<file path="src/rtl/tinyqv_uart_pkg.sv">
// Shared UART definitions for the tinyQV receive and transmit peripherals.
package tinyqv_uart_pkg;

  localparam int UART_DATA_BITS = 8;
  localparam int UART_MIN_DIV   = 4;

  typedef enum logic [1:0] {
    IDLE,
    START,
    DATA,
    STOP
  } uart_rx_state_t;

endpackage

</file>
<file path="src/rtl/sync_2ff.sv">
// Generic two-flop synchronizer for asynchronous ui_in pins; RESET_VAL sets the idle level.
module sync_2ff #(
  parameter logic RESET_VAL = 1'b0
) (
  input  logic clk,
  input  logic rst_n,
  input  logic i_d,
  output logic o_q
);

  logic r_meta;
  logic r_sync;

  always_ff @(posedge clk or negedge rst_n) begin
    if (!rst_n) begin
      r_meta <= RESET_VAL;
      r_sync <= RESET_VAL;
    end else begin
      r_meta <= i_d;
      r_sync <= r_meta;
    end
  end

  assign o_q = r_sync;

endmodule

</file>
<file path="src/rtl/tinyqv_uart_rx.sv">
// 8N1 UART receiver for tinyQV: start-bit glitch rejection, single holding register,
// sticky framing/overrun flags cleared by a CPU read strobe.
module tinyqv_uart_rx
  import tinyqv_uart_pkg::*;
#(
  parameter int DIV_WIDTH = 13
) (
  input  logic                 clk,
  input  logic                 rst_n,
  input  logic                 uart_rxd,
  input  logic [DIV_WIDTH-1:0] divider,
  input  logic                 data_read,
  output logic [7:0]           data_out,
  output logic                 data_valid,
  output logic                 framing_error,
  output logic                 overrun,
  output logic                 rx_busy
);

  localparam logic [DIV_WIDTH-1:0] MIN_DIV = DIV_WIDTH'(UART_MIN_DIV);
  localparam logic [DIV_WIDTH-1:0] ONE     = DIV_WIDTH'(1);
  localparam logic [2:0]           LAST_BIT = 3'(UART_DATA_BITS - 1);

  uart_rx_state_t r_state;
  uart_rx_state_t w_nextState;

  logic                      w_rxs;
  logic                      r_rxsPrev;
  logic                      w_fall;
  logic [DIV_WIDTH-1:0]      w_divClamped;
  logic [DIV_WIDTH-1:0]      r_divQ;
  logic [DIV_WIDTH-1:0]      r_cnt;
  logic                      r_tick;
  logic                      r_bit;
  logic [2:0]                r_bitIdx;
  logic [UART_DATA_BITS-1:0] r_shift;
  logic                      w_byteDone;
  logic                      w_frameErr;

  sync_2ff #(.RESET_VAL(1'b1)) u_rxdSync (
    .clk   (clk),
    .rst_n (rst_n),
    .i_d   (uart_rxd),
    .o_q   (w_rxs)
  );

  assign w_fall       = r_rxsPrev & ~w_rxs;
  assign w_divClamped = (divider < MIN_DIV) ? MIN_DIV : divider;

  // Bit-period counter; a zero count registers the line into r_bit and raises r_tick for the FSM.
  always_ff @(posedge clk or negedge rst_n) begin
    if (!rst_n) begin
      r_rxsPrev <= 1'b1;
      r_divQ    <= MIN_DIV;
      r_cnt     <= '0;
      r_tick    <= 1'b0;
      r_bit     <= 1'b1;
    end else begin
      r_rxsPrev <= w_rxs;
      r_bit     <= w_rxs;
      r_tick    <= (r_state != IDLE) && (r_cnt == '0);
      if (r_state == IDLE) begin
        if (w_fall) begin
          r_divQ <= w_divClamped;
          r_cnt  <= (w_divClamped >> 1) - ONE;
        end
      end else if (r_cnt == '0) begin
        r_cnt <= r_divQ - ONE;
      end else begin
        r_cnt <= r_cnt - ONE;
      end
    end
  end

  always_ff @(posedge clk or negedge rst_n) begin
    if (!rst_n) r_state <= IDLE;
    else        r_state <= w_nextState;
  end

  always_comb begin
    w_nextState = r_state;
    case (r_state)
      IDLE:    if (w_fall) w_nextState = START;
      START:   if (r_tick) w_nextState = r_bit ? IDLE : DATA;
      DATA:    if (r_tick && (r_bitIdx == LAST_BIT)) w_nextState = STOP;
      STOP:    if (r_tick) w_nextState = IDLE;
      default: w_nextState = IDLE;
    endcase
  end

  always_comb begin
    w_byteDone = (r_state == STOP) && r_tick && r_bit;
    w_frameErr = (r_state == STOP) && r_tick && !r_bit;
    rx_busy    = (r_state != IDLE);
  end

  always_ff @(posedge clk or negedge rst_n) begin
    if (!rst_n) begin
      r_bitIdx <= '0;
      r_shift  <= '0;
    end else if ((r_state == START) && r_tick) begin
      r_bitIdx <= '0;
    end else if ((r_state == DATA) && r_tick) begin
      r_shift  <= {r_bit, r_shift[UART_DATA_BITS-1:1]};
      r_bitIdx <= r_bitIdx + 3'd1;
    end
  end

  // A read and a completing byte in the same cycle: the byte wins and no overrun is flagged.
  always_ff @(posedge clk or negedge rst_n) begin
    if (!rst_n) begin
      data_out      <= '0;
      data_valid    <= 1'b0;
      framing_error <= 1'b0;
      overrun       <= 1'b0;
    end else begin
      if (data_read) begin
        data_valid    <= 1'b0;
        framing_error <= 1'b0;
        overrun       <= 1'b0;
      end
      if (w_byteDone) begin
        data_out   <= r_shift;
        data_valid <= 1'b1;
        if (data_valid && !data_read) overrun <= 1'b1;
      end
      if (w_frameErr) framing_error <= 1'b1;
    end
  end

endmodule

</file>
<file path="config.mk">
export PLATFORM = ihp-sg13g2
export DESIGN_NAME = tinyqv_uart_rx
export DESIGN_NICKNAME = d
export VERILOG_FILES = /design/src/rtl/tinyqv_uart_pkg.sv /design/src/rtl/sync_2ff.sv /design/src/rtl/tinyqv_uart_rx.sv
export SDC_FILE = /design/constraint.sdc
export NUM_CORES = 1
export LEC_CHECK = 0
export BUFFER_PORTS_ARGS = -buffer_cell sg13g2_buf_2
export CORE_MARGIN = 24
export CORE_UTILIZATION = 45
export DETAILED_ROUTE_END_ITERATION = 6
export SLEW_MARGIN = 20
export SYNTH_ARGS = -nofsm -noshare
export SYNTH_HDL_FRONTEND = slang
export SYNTH_SLANG_ARGS = --single-unit
</file>
<file path="constraint.sdc">
create_clock -name clk -period 3.4 [get_ports clk]
set_input_delay 0.68 -clock clk [delete_from_list [all_inputs] [get_ports clk]]
set_output_delay 0.68 -clock clk [all_outputs]
set_load 0.05 [all_outputs]
</file>
==> results of run 1 <==
[layer usage]
| layer | vias up | track usage (%) |
|---|---|---|
| Metal1 | 1168 | - |
| Metal2 | 1067 | 12.9 |
| Metal3 | 51 | 8.91 |
| Metal4 | 4 | 0.114 |
| Metal5 | - | 0.0744 |
[power groups by stage]
stage / Sequential, mW / Clock [mW] / Combinational, mW
final: 1.06 / 0.236 / 0.274
after global routing: 1.07 / 0.265 / 0.302
after CTS: 1.06 / 0.244 / 0.274
after detailed placement: 1.07 / 0 / 0.271
after global placement: 1.07 / 0 / 0.267
after floorplan: 1.04 / 0 / 0.225
[synthesized netlist by cell type (8+ instances only)]
cell / n
a21oi_1: 20
a221oi_1: 9
a22oi_1: 9
and2_1: 15
buf_1: 8
dfrbpq_1: 54
inv_1: 15
mux2_1: 35
nand2_1: 14
nor2_1: 22
nor3_1: 11
nor4_1: 9
o21ai_1: 19
[logic make-up after synthesis]
group | Yosys count | synth area share (%)
AO/OA/AOI/OAI | 59 | 11.8
XOR/XNOR | 7 | 1.98
buffers and inverters | 26 | 3.57
flip-flops | 54 | 51.5
multiplexers | 35 | 12.4
AND/OR/NAND/NOR | 103 | 18.8
[flip-flops by register name, summed over array words and instances (netlist names)]
signal and flops:
r_cnt 13, overrun 1, r_tick 1, r_divQ 13, r_bit 1, r_shift 8
r_bitIdx 3, u_rxdSync.o_q 1, r_state 2, u_rxdSync.r_meta 1, data_out 8, data_valid 1
framing_error 1
[layout make-up]
type                       count  area, um2  area share (%)
clock buffer                   9        131            2.33
sequential                    54       2650            47.2
inverter                      16       92.5            1.65
clock inverter                 2       10.9           0.194
multi-input combinational    204       2310            41.2
timing repair buffer          50        414            7.38
[final timing paths]
| kind | start | depth (start not counted) | endpoint | slack, ns |
|---|---|---|---|---|
| worst max-delay path | r_cnt[9]$_DFFE_PN0P_ | 8 | r_cnt[4]$_DFFE_PN0P_ | 1.53 |
| worst min-delay path | u_rxdSync.r_meta$_DFF_PN1_ | 0 | u_rxdSync.o_q$_DFF_PN1_ | 0.20 |
| worst max register to register | r_cnt[9]$_DFFE_PN0P_ | 8 | r_cnt[4]$_DFFE_PN0P_ | 1.53 |
| worst min register to register | u_rxdSync.r_meta$_DFF_PN1_ | 0 | u_rxdSync.o_q$_DFF_PN1_ | 0.20 |
| max in group asynchronous | rst_n | 4 | r_shift[0]$_DFFE_PN0P_ | 2.07 |
| min in group asynchronous | rst_n | 1 | r_divQ[5]$_DFFE_PN0P_ | 0.68 |
[stage by stage]
stage / cells / hold slack (ns) / instance area [um2] / utilization (%) / power [mW]
floorplan: 284 / 0.184 / 5140 / - / 1.27
global placement: 324 / 0.193 / 5460 / 50.2 / 1.34
detailed placement: 324 / 0.192 / 5460 / 50.2 / 1.35
CTS: 335 / 0.209 / 5600 / 51.5 / 1.58
global route: 335 / 0.210 / 5600 / 51.5 / 1.64
finish: 335 / 0.204 / 5600 / 51.5 / 1.57
==> flow_summary.ini, run 1 <==
[power]
netSwitchingPower_mw = 0.342
powerDensity_mw_per_mm2 = 281
peakVddDrop_mv = 3.26
swShare_pct = 21.7
p_leak_nw = 358
power_frac_seq_pct = 67.6
pwr-share-clk_pct = 15.0
pwr-share-comb_pct = 17.4
p_int_mw = 1.23

[cts]
cts_sinks = 54
cts_setup_buffers = 0
cts_buffers = 9
cts.clk_slew.worst_paths_ns = 0.05
cts_resized = 0
cts_root_buf = buf_4
holdBufCountCts = 0
worstSkewPairLatency_ns = 0.24
cts_tree = done
clk_path_buf_depth = 2
ctsHtreeMaxLevel = 3

[route]
vias = 2290
wl_per_cell_um = 27.3
routed-wl-metal3_mm = 4.27
ant_nets = 0
routed_wl_mm = 9.14
routed.top_layer = Metal5
first_pass_iters = 4
drt-metal2-wl_mm = 4.64
wl_metal4_um = 189
via_per_inst = 6.84
drc_errors = 0
drt_iter0_drc = 166

[global_route]
antenna_found_initial = 0
grt_overflow = 0
grt_max_degree = 9
grt_pass1_vias = 2305
grtUsageTotal_pct = 5.38
grt_pass1_wl_mm = 14.7

[sta]
fin_tns_setup_ns = 0
tightest_slew_ns = 0.352
hold_viol_final = 0
maxSlewViolCount = 0
setup_ws_ns = 1.53
fin_crit_sh_pct = 55.0
slew_headroom_pct = 86.0
fin_crit_ns = 1.87
skew_ns = 0.00486
fmax_mhz = 535
rsz0062_at_grt = false
finalSetupViolCount = 0
fanout_violations = 0

[final_layout]
fillers = 603
layout_common_cells = dfrbpq_1, mux2_1, buf_2
drive_gt1_share_pct = 12.8
final_common_cell = dfrbpq_1
nNetsFinal = 352
syn2layout_area_growth_pct = 9.04
n_antenna_cell = 0

[critical_path]
crit_family = simple AND/OR/NAND/NOR gates
cp-end-kind = flop
slowest_stage = nor4_1
path_buf_inv = 1
path_cells = nor4_1 > nand2_1 > nor3_2 > buf_1 > a21oi_1 > and2_1 > mux2_1 > a221oi_1
worst-setup-path-type = flop to flop
critPathMaxFanout = 7
critPathLaunchType = flop
worst_ep_arrival_time_ns = 1.97
crit_path_max_incr_delay_ns = 0.33
required_ns = 3.50

[worst_hold_path]
hp-class = flop to flop

[logic_synthesis]
synth_top_cell_by_area = dfrbpq_1
syn-num-nets = 301
synth_seq_area_share_pct = 51.5
ys.flop_type = dfrbpq_1
synth_area_mm2 = 0.00514
synthTopCellsByArea = dfrbpq_1, mux2_1, a21oi_1, o21ai_1, nor2_1
ys_warn_count = 1
synth.distinct_cells = 30
ys_ff_latch = 54
synthCells = 284
yosysTopAreaCellShare_pct = 51.5
synth_area_per_cell_um2 = 18.1

[placed_design]
dp.final_hpwl_mm = 7.03
place_congestion = 0.482
io_buffers = 28
pre_cts_ws_ns = 1.37

[floorplan]
ios = 29
rows = 27
die_h_um = 155
nWellTaps = 0
die_area_mm2 = 0.0240
initial_core_util_pct = 47.3
die_x_um = 155
coreArea_mm2 = 0.0109

[flow_run]
maxCapViolCount = 0

[run_status]
status = finished, final reports clean
(Power assumes the default switching activity.)
==> inputs of run 2 (changes only) <==
==> constraint.sdc (replaced) <==
create_clock -name clk -period 1.75 [get_ports clk]
set_input_delay 0.35 -clock clk [delete_from_list [all_inputs] [get_ports clk]]
set_output_delay 0.35 -clock clk [all_outputs]
set_load 0.05 [all_outputs]
==> flow_summary.ini, run 2 (synthesis results as in run 1) <==
[power]
peakVddDrop_mv = 4.65
powerDensity_mw_per_mm2 = 541
p_leak_nw = 351

[route]
drt_iter0_drc = 125
vias = 2256
first_pass_iters = 4
drc_errors = 0
ant_nets = 0
wl_per_cell_um = 27.0
routed_wl_mm = 9.22
via_per_inst = 6.62

[placed_design]
dp_cells = 330
place_congestion = 0.481
pre_cts_ws_ns = 0.102
io_buffers = 28
place_area_mm2 = 0.00551
dp.final_hpwl_mm = 7.17

[sta]
maxSlewViolCount = 0
rsz0062_at_grt = false
finalSetupViolCount = 0
fin_crit_sh_pct = 93.8
fin_tns_setup_ns = 0
skew_ns = 0.00478
fanout_violations = 0
tightest_slew_ns = 0.373
slew_headroom_pct = 85.1
fin_crit_ns = 1.64
setup_ws_ns = 0.108
hold_viol_final = 0
fmax_mhz = 609
hold_ws_ns = 0.198

[final_layout]
instances_no_fill = 341
syn2layout_area_growth_pct = 9.99
drive_gt1_share_pct = 13.2
reg.largest.list = r_cnt x13, r_divQ x13
final_common_cell = dfrbpq_1
fin_area_mm2 = 0.00565
n_antenna_cell = 0
nNetsFinal = 358
layout_common_cells = dfrbpq_1, mux2_1, buf_2

[global_route]
busiest_layer = Metal2
grtUsageTotal_pct = 5.51
grt_pass1_wl_mm = 14.9
antenna_found_initial = 0
use_metal3_pct = 8.93
grt_pass1_vias = 2357
grt_overflow = 0
gr-usage-metal2_pct = 13.6
grt_max_degree = 9
grtUsagemetal4_pct = 0

[floorplan]
die_area_mm2 = 0.0240
die_h_um = 155
initial_core_util_pct = 47.3
coreArea_mm2 = 0.0109
ios = 29
nWellTaps = 0
rows = 27
die_x_um = 155

[critical_path]
path_cells = nor4_1 > nand2_2 > nor3_2 > buf_1 > buf_1 > a21oi_1 > xor2_1 > a21oi_1
critPathLaunchType = flop
rrSetupSlack_ns = 0.11
critPathMaxFanout = 7
worst_ep_arrival_time_ns = 1.75
required_ns = 1.86
r2r-end = r_cnt[5]$_DFFE_PN0P_
crit_path_max_incr_delay_ns = 0.35
cp-end-kind = flop
worst-setup-path-type = flop to flop
slowest_stage = nor4_1
r2r_start = r_cnt[9]$_DFFE_PN0P_
reg2reg_depth = 8

[cts]
cts_setup_buffers = 0
cts_sinks = 54
clk_path_buf_depth = 2
cts_root_buf = buf_4
cts_tree = done
worstSkewPairLatency_ns = 0.24
cts.clk_slew.worst_paths_ns = 0.05
cts_buffers = 9
ctsHtreeMaxLevel = 3

[worst_hold_path]
hp-class = flop to flop
holdPathEnd = u_rxdSync.o_q$_DFF_PN1_
min_from = u_rxdSync.r_meta$_DFF_PN1_
hold_depth = 0

[flow_run]
maxCapViolCount = 0

[run_status]
status = finished, final reports clean
[run 2: changes by cell type in the layout (fill, tap and decap cells not counted)]
cell,change
buf_1,+5
buf_2,+1
nand2_1,-1
nand2_2,+1
[run 2: what timing repair did]
item / CTS / global route
hold buffers: 0 / 0
gates resized for setup: 0 / 1
hold endpoints to repair: 0 / 0
endpoints found under the setup margin: 0 / 3
[run 2: layer usage]
layer,wire [um],vias up
Metal5,13,-
Metal1,-,1185
Metal3,4310,52
Metal2,4650,1017
Metal4,254,2
[run 2: report_power, final]
group / switching [mW] / total, mW / internal (mW)
Sequential: 0.143 / 2.07 / 1.93
Combinational: 0.261 / 0.537 / 0.276
Clock: 0.258 / 0.452 / 0.193
[run 2: worst max-delay path by stage]
stage | from | endpoint | slack [ns] | cells past startpoint
finish | r_cnt[9]$_DFFE_PN0P_ | r_cnt[5]$_DFFE_PN0P_ | 0.11 | 8
floorplan | r_state[1]$_DFFE_PN0P_ | r_cnt[9]$_DFFE_PN0P_ | 0.31 | 8
global route | r_state[0]$_DFFE_PN0P_ | r_cnt[9]$_DFFE_PN0P_ | 0.02 | 9
CTS | r_cnt[9]$_DFFE_PN0P_ | r_cnt[5]$_DFFE_PN0P_ | 0.11 | 8
global placement | divider[10] | r_cnt[11]$_DFFE_PN0P_ | 0.12 | 8
detailed placement | divider[10] | r_cnt[11]$_DFFE_PN0P_ | 0.10 | 8
[run 2: critical path: cells and delay by family, from the launching register on]
kind	cells	cell delay [ns]
and+or+nand+nor	3	0.63
buffers and inverters	2	0.37
DFF	1	0.21
AOI/OAI and AO/OA	2	0.19
xor gates and xnor gates	1	0.12
[run 2: stage by stage]
stage	utilization, %	power, mW
after detailed placement	50.7	2.62
after global routing	52.0	3.20
after CTS	52.0	3.07
after global placement	50.7	2.61
after floorplan	-	2.47
final	52.0	3.06
[run 2: area by class of cell]
cell class,count,area [um2]
Fill cell,621,5220
Sequential cell,54,2650
Multi-Input combinational cell,204,2320
Timing Repair Buffer,56,459
Clock buffer,9,131
Inverter,16,92.5
Clock inverter,2,10.9
==> inputs of run 3 (changes only) <==
--- a/config.mk
+++ b/config.mk
@@ -9,6 +9,8 @@
 export CORE_MARGIN = 24
 export CORE_UTILIZATION = 45
 export DETAILED_ROUTE_END_ITERATION = 6
+export MAX_ROUTING_LAYER = Metal4
+export SETUP_SLACK_MARGIN = 0.15
 export SLEW_MARGIN = 20
 export SYNTH_ARGS = -nofsm -noshare
 export SYNTH_HDL_FRONTEND = slang
==> constraint.sdc (replaced) <==
create_clock -name clk -period 1.75 [get_ports clk]
set_input_delay 0.35 -clock clk [delete_from_list [all_inputs] [get_ports clk]]
set_output_delay 0.35 -clock clk [all_outputs]
set_load 0.01 [all_outputs]
==> flow_summary.ini, run 3 (synthesis results as in run 1) <==
[run_status]
status = finished, final reports clean

[route]
routed-wl-metal3_mm = 4.32
wl_per_cell_um = 26.8
ant_nets = 0
drt_iter0_drc = 161
drc_errors = 0
drt-metal2-wl_mm = 4.73
vias = 2301
via_per_inst = 6.61
wl_metal4_um = 282
routed_wl_mm = 9.34
first_pass_iters = 4

[cts]
cts.clk_slew.worst_paths_ns = 0.05
cts_sinks = 54
ctsHtreeMaxLevel = 3
cts_root_buf = buf_4
worstSkewPairLatency_ns = 0.24
holdBufCountCts = 0
clk_path_buf_depth = 2
cts_tree = done
cts_buffers = 9

[floorplan]
nWellTaps = 0
rows = 27
ios = 29
initial_core_util_pct = 47.3
die_h_um = 155
die_area_mm2 = 0.0240
die_x_um = 155
coreArea_mm2 = 0.0109

[final_layout]
drive_gt1_share_pct = 14.7
syn2layout_area_growth_pct = 11.5
nNetsFinal = 365
reg.largest.list = r_cnt x13, r_divQ x13
final_common_cell = dfrbpq_1
layout_common_cells = dfrbpq_1, mux2_1, buf_2
n_antenna_cell = 0
fillers = 618

[critical_path]
critPathMaxFanout = 6
worst-setup-path-type = flop to flop
required_ns = 1.88
worst_ep_arrival_time_ns = 1.64
setup.worst_path.start = r_state[1]$_DFFE_PN0P_
critPathLaunchType = flop
r2r_start = r_state[1]$_DFFE_PN0P_
cp-end-kind = flop

[sta]
hold_viol_final = 0
setup_ws_ns = 0.243
maxSlewViolCount = 0
fanout_violations = 0
fin_crit_sh_pct = 86.1
rsz0062_at_grt = false
finalSetupViolCount = 0
tightest_slew_ns = 0.286
fin_crit_ns = 1.51
slew_headroom_pct = 88.6
skew_ns = 0.00496
fmax_mhz = 664
fin_tns_setup_ns = 0

[global_route]
grtUsageTotal_pct = 7.63
grt_pass1_vias = 2392
grt_pass1_wl_mm = 15.0
grt_max_degree = 9
grt_overflow = 0
antenna_found_initial = 0

[placed_design]
pre_cts_ws_ns = 0.102
dp.final_hpwl_mm = 7.17
place_congestion = 0.593
io_buffers = 28

[worst_hold_path]
min_from = u_rxdSync.r_meta$_DFF_PN1_
hp-class = flop to flop

[power]
finalPower_mw = 3.09
powerDensity_mw_per_mm2 = 539
p_leak_nw = 347
peakVddDrop_mv = 4.93

[flow_run]
maxCapViolCount = 0
==> run 3: cell types whose count changed in the layout (fill, tap and decap cells not counted) <==
cell	change
buf_1	+4
buf_2	+3
dfrbpq_1	-1
dfrbpq_2	+1
nor3_1	-1
nor3_2	+1
nor4_1	-1
nor4_2	+1
==> run 3: area by class of cell <==
cell class | instances | area, um2 | area share, %
Clock buffer | 9 | 131 | 2.28
Clock inverter | 2 | 10.9 | 0.190
Inverter | 16 | 92.5 | 1.61
Multi-Input combinational cell | 204 | 2330 | 40.7
Sequential cell | 54 | 2650 | 46.2
Timing Repair Buffer | 63 | 515 | 8.99
==> run 3: power by group <==
part / switching (mW) / internal, mW / total (mW)
Clock: 0.260 / 0.193 / 0.453
Sequential: 0.152 / 1.93 / 2.08
Combinational: 0.267 / 0.291 / 0.558
==> run 3: metrics by stage <==
stage | utilization [%] | hold slack (ns) | instance area (um2) | cells
4_1_cts | 52.1 | 0.200 | 5670 | 343
3_3_place_gp | 50.7 | 0.191 | 5510 | 330
3_5_place_dp | 50.7 | 0.186 | 5510 | 330
2_1_floorplan | - | 0.184 | 5140 | 284
5_1_grt | 52.7 | 0.187 | 5730 | 348
6_report | 52.7 | 0.198 | 5730 | 348
==> run 3: worst paths after layout <==
kind	to	slack (ns)	depth (start not counted)
setup / recovery	r_cnt[11]$_DFFE_PN0P_	0.24	8
setup reg to reg	r_cnt[11]$_DFFE_PN0P_	0.24	8
max in group asynchronous	data_out[6]$_DFFE_PN0P_	0.95	3
hold reg to reg	u_rxdSync.o_q$_DFF_PN1_	0.20	0
min in group asynchronous	r_divQ[0]$_DFFE_PN0P_	0.35	1
hold / removal	u_rxdSync.o_q$_DFF_PN1_	0.20	0
==> run 3: timing repair <==
| item | CTS | global route |
|---|---|---|
| gates resized for setup | 1 | 5 |
| gates cloned | 0 | 0 |
| setup endpoints to repair | 5 | 9 |
| pin swaps | 1 | 4 |
| setup buffers | 2 | 5 |
==> run 3: critical path: stages, from the launching register on <==
cell	delay, ns
dfrbpq_1	0.22
nor2_2	0.15
buf_1	0.18
mux2_1	0.14
nand3_1	0.11
nor4_2	0.18
mux2_1	0.20
mux2_1	0.12
a21o_1	0.10
==> run 3: layer usage <==
metal	vias to the layer above	global-route usage [%]	part of all wire, %
Metal5	-	-	0
Metal4	0	0.152	3.0
Metal3	69	8.96	46
Metal2	1038	13.4	51
Metal1	1194	-	-
